### src/rtl/div_seq_mnbit.sv
// div_seq_mnbit -- sequential restoring divider, one quotient bit per clock.
//
// Ports
//   clk          single clock, rising edge
//   rst_n        asynchronous active-low reset
//   start        begin a division (sampled in IDLE only)
//   A [M-1:0]    unsigned dividend
//   B [N-1:0]    unsigned divisor
//   Quot [M-1:0] unsigned quotient, registered, updated on entry to DONE
//   Rem [N-1:0]  unsigned remainder, registered, updated on entry to DONE
//   busy         high while the iterations run
//   done         one-cycle pulse, Quot/Rem/div_by_zero valid
//   div_by_zero  latched divisor was zero (Quot = all ones, Rem = 0)
//
// state  | meaning
// -------+-----------------------------------------------------------
// S_IDLE | waiting for start; operands latched on the accepting edge
// S_CALC | M restoring steps, dividend MSB first
// S_DONE | result registers valid, done pulse, back to S_IDLE

module div_seq_mnbit #(
   parameter int M = 4,
   parameter int N = 4
) (
   input  logic         clk,
   input  logic         rst_n,
   input  logic         start,
   input  logic [M-1:0] A,
   input  logic [N-1:0] B,
   output logic [M-1:0] Quot,
   output logic [N-1:0] Rem,
   output logic         busy,
   output logic         done,
   output logic         div_by_zero
);

   localparam int CW = (M > 1) ? $clog2(M) : 1;

   typedef enum logic [1:0] {
      S_IDLE,
      S_CALC,
      S_DONE
   } state_t;

   state_t         state_q;
   logic [M-1:0]   dvd_q;    // dividend bits shift out the top, quotient bits in at the bottom
   logic [N-1:0]   dvs_q;
   logic [N:0]     prem_q;
   logic [CW-1:0]  cnt_q;
   logic [M-1:0]   quot_q;
   logic [N-1:0]   rem_q;
   logic           busy_q;
   logic           done_q;
   logic           dbz_q;

   logic [N+1:0]   diff_d;
   logic           qbit_d;
   logic [N:0]     prem_d;
   logic [M-1:0]   dvd_d;

   // The partial remainder stays below the divisor, so the shifted value
   // fits in N+1 bits; one extra bit on the difference carries the sign.
   always_comb begin
      diff_d = {prem_q, dvd_q[M-1]} - {2'b00, dvs_q};
      qbit_d = ~diff_d[N+1];
      prem_d = qbit_d ? diff_d[N:0] : {prem_q[N-1:0], dvd_q[M-1]};
      dvd_d  = {dvd_q[M-2:0], qbit_d};
   end

   always_ff @(posedge clk or negedge rst_n) begin
      if (!rst_n) begin
         state_q <= S_IDLE;
         dvd_q   <= '0;
         dvs_q   <= '0;
         prem_q  <= '0;
         cnt_q   <= '0;
         quot_q  <= '0;
         rem_q   <= '0;
         busy_q  <= 1'b0;
         done_q  <= 1'b0;
         dbz_q   <= 1'b0;
      end else begin
         done_q <= 1'b0;
         case (state_q)
            S_IDLE: begin
               if (start) begin
                  dvd_q  <= A;
                  dvs_q  <= B;
                  prem_q <= '0;
                  cnt_q  <= CW'(M - 1);
                  if (B == '0) begin
                     state_q <= S_DONE;
                     quot_q  <= '1;
                     rem_q   <= '0;
                     dbz_q   <= 1'b1;
                     done_q  <= 1'b1;
                  end else begin
                     state_q <= S_CALC;
                     busy_q  <= 1'b1;
                  end
               end
            end
            S_CALC: begin
               dvd_q  <= dvd_d;
               prem_q <= prem_d;
               cnt_q  <= cnt_q - CW'(1);
               // Terminal count: this step produces the last quotient bit,
               // so load the result registers straight from the step logic.
               if (cnt_q == '0) begin
                  state_q <= S_DONE;
                  busy_q  <= 1'b0;
                  done_q  <= 1'b1;
                  quot_q  <= dvd_d;
                  rem_q   <= prem_d[N-1:0];
                  dbz_q   <= 1'b0;
               end
            end
            S_DONE: begin
               state_q <= S_IDLE;
            end
            default: begin
               state_q <= S_IDLE;
               busy_q  <= 1'b0;
            end
         endcase
      end
   end

   assign Quot        = quot_q;
   assign Rem         = rem_q;
   assign busy        = busy_q;
   assign done        = done_q;
   assign div_by_zero = dbz_q;

endmodule
### config.mk
export PLATFORM = asap7
export DESIGN_NAME = div_seq_mnbit
export DESIGN_NICKNAME = d
export VERILOG_FILES = /design/src/rtl/div_seq_mnbit.sv
export SDC_FILE = /design/constraint.sdc
export NUM_CORES = 1
export LEC_CHECK = 0
export ABC_AREA = 1
export BUFFER_PORTS_ARGS = -buffer_cell BUFx2_ASAP7_75t_R
export CORE_MARGIN = 0.75
export CORE_UTILIZATION = 50
export CORNER = WC
export CTS_CLUSTER_SIZE = 28
export DETAILED_ROUTE_END_ITERATION = 16
export PLACE_DENSITY = 0.72
export SKIP_LAST_GASP = 1
export SYNTH_ARGS = -nofsm -noshare
export SYNTH_HDL_FRONTEND = slang
export SYNTH_SLANG_ARGS = --single-unit
export TNS_END_PERCENT = 30
### constraint.sdc
# times in ps, capacitances in fF
create_clock -name clk -period 530 [get_ports clk]
set_input_delay 79.5 -clock clk [delete_from_list [all_inputs] [get_ports clk]]
set_output_delay 79.5 -clock clk [all_outputs]
set_load 2 [all_outputs]
==> impl_metrics.env, run 1 <==
export IMPL_status="completed"
export IMPL_design_die_area_um2=69.9
export IMPL_initialDrtViolationCount=11
export IMPL_postRouteWirelength_um=395
export IMPL_cts_reportedPaths_clkPinSlew_ps=74
export IMPL_grt_ovfl_total=0
export IMPL_firstDrtPassIters=2
export IMPL_drive_gt1_frac=0.228
export IMPL_areaGrowthSynthToFinish_pct=17.5
export IMPL_groute_usage_overall=0.0763
export IMPL_port_buffers=21
export IMPL_row_count=25
export IMPL_fp_dieH_um=8.36
export IMPL_most_frequent_cells_in_the_layout="33 x INVx1_ASAP7_75t_R, 30 x BUFx2_ASAP7_75t_R, 28 x DFFASRHQNx1_ASAP7_75t_R, 28 x TIEHIx1_ASAP7_75t_R"
export IMPL_reg2regPathDepth=10
export IMPL_yosysWarningCount=1
export IMPL_timing_final_hold_violations=0
export IMPL_detailed_routing_wirelength_on_m2_um=132
export IMPL_routed_via_density=5.70
export IMPL_tritoncts="built"
export IMPL_final_setup_worst_slack_ps=32.5
export IMPL_synth_largest_area_cell="DFFASRHQNx1_ASAP7_75t_R"
export IMPL_detailroute_via_count=1532
export IMPL_timing_final_crit_share=0.939
export IMPL_highest_layer="M5"
export IMPL_grt_setup_unrepaired="false"
export IMPL_routed_wire_length_per_instance_um=1.47
export IMPL_synth_area_leaders="DFFASRHQNx1_ASAP7_75t_R 45%, OAI21x1_ASAP7_75t_R 6.9%, INVx1_ASAP7_75t_R 6.1%"
export IMPL_cp_end_kind="flop"
export IMPL_worstSetupPathType="reg2reg"
export IMPL_initial_utilization=0.512
export IMPL_pre_cts_ws_ps=26.6
export IMPL_finalSetupViolCount=0
export IMPL_type_of_the_tightest_min_delay_check="in2reg"
export IMPL_final_common_cell="INVx1_ASAP7_75t_R"
export IMPL_htree_levels=1
export IMPL_routability_cong=0.501
export IMPL_cap_violations=0
export IMPL_die_width_um=8.36
export IMPL_cts_max_path_buffers=2
export IMPL_critPathMaxFanout=5
export IMPL_ant_nets=0
export IMPL_wire_length_of_the_first_global_routing_pass_um=674
export IMPL_clock_latency_ps=78
export IMPL_worstSetupStartpointType="flop"
export IMPL_postLayoutCoreUtil=0.602
export IMPL_synth_area_per_cell_um2=0.141
export IMPL_routed_wl_m3_um=219
export IMPL_cellLeakagePower_nw=224
export IMPL_cts_resized=0
export IMPL_synth_seq_cells=28
export IMPL_worst_ir_drop_vdd_mv=2.46
export IMPL_detailedPlacementHpwl_um=317
export IMPL_synth_sequential_area_ratio=0.451
export IMPL_hold_ws_ps=18.5
export IMPL_area_share_of_the_leading_cell_type_in_the_synthesized_netlist=0.451
export IMPL_final_setup_skew_ps=8.46
export IMPL_final_period_minus_worst_setup_slack_ps=498
export IMPL_tightestPinTransition_ps=189
export IMPL_synth_cells=167
export IMPL_synth_cell_type_count=27
export IMPL_clock_sinks=28
export IMPL_p_per_area_nw_per_um2=11600
export IMPL_maxSlewHeadroom=0.410
export IMPL_grt_max_degree=29
export IMPL_nNetsFinal=232
export IMPL_wl_m4_um=28
export IMPL_cp_arrival_ps=548
export IMPL_num_io_pins=22
export IMPL_diodes=0
export IMPL_grt_pass1_vias=1610
export IMPL_cts_made_buffers=3
export IMPL_timing_fmax_mhz=2010
export IMPL_maxSlewViolCount=0
export IMPL_netlist_area_um2=23.5
export IMPL_holdPathStages=2
export IMPL_clockRootBuffer="BUFx2_ASAP7_75t_R"
export IMPL_detail_route_drc_violations=0
export IMPL_data_required_critical_path_ps=580
export IMPL_fin_tns_setup_ps=0
export IMPL_fp_coreArea_um2=45.9
-- registers in the layout (all words and copies together) (netlist names) --
register,flops
prem_q,5
dvs_q,4
div_by_zero,1
Quot,4
Rem,4
busy,1
cnt_q,2
state_q,2
done,1
dvd_q,4
-- per-stage QoR --
| step | power [mW] | std cells | instance area [µm²] |
|---|---|---|---|
| final | 0.322 | 269 | 27.7 |
| after global routing | 0.338 | 269 | 27.7 |
| after CTS | 0.323 | 267 | 27.5 |
| after detailed placement | 0.303 | 263 | 27.2 |
| after global placement | 0.298 | 263 | 27.2 |
| after floorplan | 0.278 | 194 | 24.7 |
-- cells by family after synthesis --
family	share of synthesized area
adders and majority gates	0.00867
buffers and inverters	0.104
other	0.00186
xor gates and xnor gates	0.0347
AOI/OAI and AO/OA	0.237
and+or+nand+nor	0.162
DFF	0.451
-- power breakdown --
group | leakage, nW | switching (mW) | internal, mW | total (mW)
clock | 3.89 | 0.0147 | 0.00533 | 0.0201
sequential | 66.8 | 0.0213 | 0.0834 | 0.105
combinational | 153 | 0.111 | 0.0868 | 0.197
total | 224 | 0.147 | 0.175 | 0.322
-- synthesized netlist by cell type (all sizes together) --
| cell | number |
|---|---|
| INV | 37 |
| AOI21 | 12 |
| BUF | 6 |
| AOI22 | 3 |
| NAND3 | 1 |
| OR3 | 2 |
| NAND2 | 3 |
| OAI22 | 1 |
| FA | 1 |
| DFFASRHQN | 28 |
| NOR3 | 5 |
| AND2 | 6 |
| TIEHI | 1 |
| AND3 | 5 |
| XNOR2 | 1 |
| OAI21 | 14 |
| AO21 | 17 |
| XOR2 | 4 |
| AO32 | 1 |
| NOR2 | 16 |
| OA211 | 3 |
-- cell type report --
type                    count  area, µm²
fillers                   264       18.3
flip-flops and latches     28       10.6
multi-input cells          95       10.4
repair buffers             27       1.97
inverters                  37       1.68
well taps                  50       1.46
tie cells                  28       1.22
clock buffers               3      0.219
clock inverters             1     0.0729
-- final timing paths --
path | start | to | slack (ps)
worst max-delay path | dvd_q[3]$_DFFE_PN0P_ | Rem[2]$_DFFE_PN0P_ | 32
worst min-delay path | B[1] | dvs_q[1]$_DFFE_PN0P_ | 19
worst max register to register | dvd_q[3]$_DFFE_PN0P_ | Rem[2]$_DFFE_PN0P_ | 32
worst min register to register | dvd_q[0]$_DFFE_PN0P_ | dvd_q[0]$_DFFE_PN0P_ | 82
max in group asynchronous | rst_n | dvs_q[3]$_DFFE_PN0P_ | 461
min in group asynchronous | rst_n | Rem[3]$_DFFE_PN0P_ | 22
-- worst max-delay path, stage by stage (launching register included) --
cell                     delay, ps
DFFASRHQNx1_ASAP7_75t_R        115
INVx1_ASAP7_75t_R               38
NOR2x1_ASAP7_75t_R              29
FAx1_ASAP7_75t_R                43
BUFx2_ASAP7_75t_R               50
OAI21x1_ASAP7_75t_R             19
AOI21x1_ASAP7_75t_R             34
NOR3x1_ASAP7_75t_R              60
NOR3x1_ASAP7_75t_R              28
OAI21x1_ASAP7_75t_R             28
AOI21x1_ASAP7_75t_R             24
-- timing repair --
| action | CTS | global route |
|---|---|---|
| endpoints found under the setup margin | 0 | 7 |
| hold buffers | 0 | 0 |
| setup buffers | 0 | 2 |
-- routing by layer --
layer	vias to the layer above	GRT usage
M5	0	0.0236
M7	-	0
M6	0	0
M4	15	0.0194
M2	842	0.144
M3	74	0.180
M1	601	-
Note: power is estimated with default switching activity, not from simulation.
==> run 2, diff against run 1 <==
--- a/config.mk
+++ b/config.mk
@@ -6,5 +6,4 @@
 export NUM_CORES = 1
 export LEC_CHECK = 0
-export ABC_AREA = 1
 export BUFFER_PORTS_ARGS = -buffer_cell BUFx2_ASAP7_75t_R
 export CORE_MARGIN = 0.75
==> constraint.sdc (replaced) <==
# times in ps, capacitances in fF
create_clock -name clk -period 535 [get_ports clk]
set_input_delay 107 -clock clk [delete_from_list [all_inputs] [get_ports clk]]
set_output_delay 107 -clock clk [all_outputs]
set_load 2 [all_outputs]
==> impl_metrics.env, run 2 <==
export IMPL_status="completed"
export IMPL_tightestPinTransition_ps=185
export IMPL_n_fill_cell=240
export IMPL_layout_cells_non_filler=246
export IMPL_synthFlopType="DFFASRHQNx1_ASAP7_75t_R"
export IMPL_die_width_um=8.08
export IMPL_cp_end_kind="flop"
export IMPL_cp_arrival_ps=578
export IMPL_nNetsFinal=211
export IMPL_fp_coreArea_um2=42.3
export IMPL_cts_made_buffers=3
export IMPL_synth_area_per_cell_um2=0.147
export IMPL_reg2reg_slack_ps=16
export IMPL_design_die_area_um2=65.3
export IMPL_cts_max_path_buffers=2
export IMPL_initial_utilization=0.511
export IMPL_worstSetupPathType="reg2reg"
export IMPL_cts_reportedPaths_clkPinSlew_ps=71
export IMPL_final_setup_skew_ps=8.14
export IMPL_diodes=0
export IMPL_maxSlewViolCount=0
export IMPL_fp_dieH_um=8.08
export IMPL_detailedPlacementHpwl_um=294
export IMPL_tritoncts="built"
export IMPL_cellLeakagePower_nw=211
export IMPL_synth_sequential_area_ratio=0.491
export IMPL_cap_violations=0
export IMPL_synth_cell_type_count=27
export IMPL_grt_setup_unrepaired="false"
export IMPL_synth_largest_area_cell="DFFASRHQNx1_ASAP7_75t_R"
export IMPL_type_of_the_tightest_min_delay_check="in2async"
export IMPL_yosysMostFrequentCell="DFFASRHQNx1_ASAP7_75t_R"
export IMPL_synth_seq_cells=28
export IMPL_clockRootBuffer="BUFx2_ASAP7_75t_R"
export IMPL_ys_top_cells_by_count="28 x DFFASRHQNx1_ASAP7_75t_R, 23 x INVx1_ASAP7_75t_R, 11 x AND3x1_ASAP7_75t_R, 11 x AO21x1_ASAP7_75t_R, 10 x AOI21x1_ASAP7_75t_R"
export IMPL_critPathMaxFanout=8
export IMPL_wire_length_of_the_first_global_routing_pass_um=658
export IMPL_final_period_minus_worst_setup_slack_ps=519
export IMPL_ys_async_sr_fraction=1.00
export IMPL_detail_route_drc_violations=0
export IMPL_groute_usage_overall=0.0766
export IMPL_finalSetupViolCount=0
export IMPL_timing_fmax_mhz=1930
export IMPL_timing_final_hold_violations=0
export IMPL_htree_levels=1
export IMPL_postRouteWirelength_um=376
export IMPL_grt_pass1_vias=1515
export IMPL_grt_ovfl_total=0
export IMPL_maxSlewHeadroom=0.421
export IMPL_ant_nets=0
export IMPL_most_frequent_cells_in_the_layout="30 x BUFx2_ASAP7_75t_R, 28 x DFFASRHQNx1_ASAP7_75t_R, 28 x TIEHIx1_ASAP7_75t_R"
export IMPL_synth_cells=147
export IMPL_routed_via_density=6.04
export IMPL_yosysWarningCount=1
export IMPL_initialDrtViolationCount=39
export IMPL_synth_area_leaders="DFFASRHQNx1_ASAP7_75t_R 49%, AOI21x1_ASAP7_75t_R 5.4%, INVx1_ASAP7_75t_R 4.6%"
export IMPL_clock_latency_ps=76
export IMPL_number_of_flip_flops_in_the_largest_register=5
export IMPL_postLayoutCoreUtil=0.616
export IMPL_regMostFlops="prem_q"
export IMPL_p_per_area_nw_per_um2=10800
export IMPL_netlist_area_um2=21.6
export IMPL_detailroute_via_count=1487
export IMPL_routability_cong=0.526
export IMPL_grt_max_degree=29
export IMPL_worstSetupStartpointType="flop"
export IMPL_routed_wire_length_per_instance_um=1.53
export IMPL_timing_final_crit_share=0.970
export IMPL_placedCellCount=241
export IMPL_drive_gt1_frac=0.268
export IMPL_area_share_of_the_leading_cell_type_in_the_synthesized_netlist=0.491
export IMPL_row_count=24
export IMPL_fin_tns_setup_ps=0
export IMPL_firstDrtPassIters=2
export IMPL_clock_sinks=28
export IMPL_worst_ir_drop_vdd_mv=2.43
export IMPL_num_io_pins=22
export IMPL_port_buffers=21
export IMPL_areaGrowthSynthToFinish_pct=20.5
export IMPL_final_common_cell="BUFx2_ASAP7_75t_R"
export IMPL_p_total_mw=0.282
export IMPL_data_required_critical_path_ps=594
-- run 2: cell types whose count changed in the layout (fill, tap and decap cells not counted), moves of 5 or more --
cell | before | now
NOR3x1_ASAP7_75t_R | 5 | 0
AO21x1_ASAP7_75t_R | 16 | 11
AO221x1_ASAP7_75t_R | 0 | 6
OAI21x1_ASAP7_75t_R | 14 | 4
INVx1_ASAP7_75t_R | 33 | 23
NOR2x1_ASAP7_75t_R | 16 | 5
AND3x1_ASAP7_75t_R | 5 | 11
NAND2x1_ASAP7_75t_R | 2 | 8
-- run 2: worst max-delay path, cell delays in order, from the launching register on --
cell                     delay [ps]
DFFASRHQNx1_ASAP7_75t_R         106
INVx1_ASAP7_75t_R                25
NOR2x1_ASAP7_75t_R               31
FAx1_ASAP7_75t_R                 42
OR2x2_ASAP7_75t_R                47
AO221x1_ASAP7_75t_R              51
AO21x1_ASAP7_75t_R               42
XOR2x2_ASAP7_75t_R               72
OA211x2_ASAP7_75t_R              51
OA22x2_ASAP7_75t_R               33
-- run 2: per-stage QoR --
stage | area [µm²] | hold WS (ps) | setup slack [ps]
global placement | 25.6 | 83.2 | 31.9
detailed placement | 25.6 | 84.4 | 15.3
CTS | 26.0 | 48.5 | 14.1
global route | 26.1 | 44.1 | 1.22
floorplan | 22.8 | 78.8 | 10.5
finish | 26.1 | 47.1 | 16.3
-- run 2: layout make-up --
| class | count | area [µm²] | area share |
|---|---|---|---|
| Inverter | 24 | 1.06 | 0.0408 |
| Tie cell | 28 | 1.22 | 0.0470 |
| Clock buffer | 4 | 0.394 | 0.0151 |
| Timing Repair Buffer | 27 | 1.97 | 0.0755 |
| Sequential cell | 28 | 10.6 | 0.407 |
| Tap cell | 48 | 1.40 | 0.0537 |
| Multi-Input combinational cell | 87 | 9.40 | 0.361 |
-- run 2: routing by layer --
| layer | vias to the layer above | track usage | routed length (µm) |
|---|---|---|---|
| M1 | 573 | - | - |
| M2 | 828 | 0.160 | 140 |
| M3 | 74 | 0.170 | 196 |
| M4 | 12 | 0.0183 | 31 |
| M5 | 0 | 0.0219 | 9 |
| M6 | 0 | 0 | 0 |
| M7 | - | 0 | 0 |
-- run 2: repair_timing --
| action | in CTS | in global routing |
|---|---|---|
| hold buffers | 0 | 0 |
| endpoints found under the hold margin | 0 | 0 |
| gates resized for setup | 0 | 0 |
| setup buffers | 0 | 1 |
| setup endpoints to repair | 0 | 5 |
-- run 2: cells by family after synthesis --
family                     count (synthesis)  share of synthesized area
AOI/OAI and AO/OA                         47                      0.248
xor gates and xnor gates                   5                     0.0371
adders and majority gates                  1                    0.00943
buffers and inverters                     31                     0.0728
DFF                                       28                      0.491
other                                      1                    0.00202
and+or+nand+nor                           34                      0.140
-- run 2: power by group --
group	leakage [nW]	total, mW	switching [mW]	internal [mW]
logic	138	0.159	0.0803	0.0785
clock network	6.13	0.0234	0.0139	0.00949
registers	67.7	0.0996	0.0196	0.0799
-- run 2: final timing paths --
check	startpoint	cells after the start	end
setup / recovery	dvd_q[3]$_DFFE_PN0P_	9	Rem[0]$_DFFE_PN0P_
hold / removal	rst_n	1	Rem[1]$_DFFE_PN0P_
setup reg to reg	dvd_q[3]$_DFFE_PN0P_	9	Rem[0]$_DFFE_PN0P_
hold reg to reg	dvd_q[3]$_DFFE_PN0P_	1	dvd_q[3]$_DFFE_PN0P_
max in group asynchronous	rst_n	1	state_q[0]$_DFFE_PN0P_
min in group clk	B[3]	2	dvs_q[3]$_DFFE_PN0P_
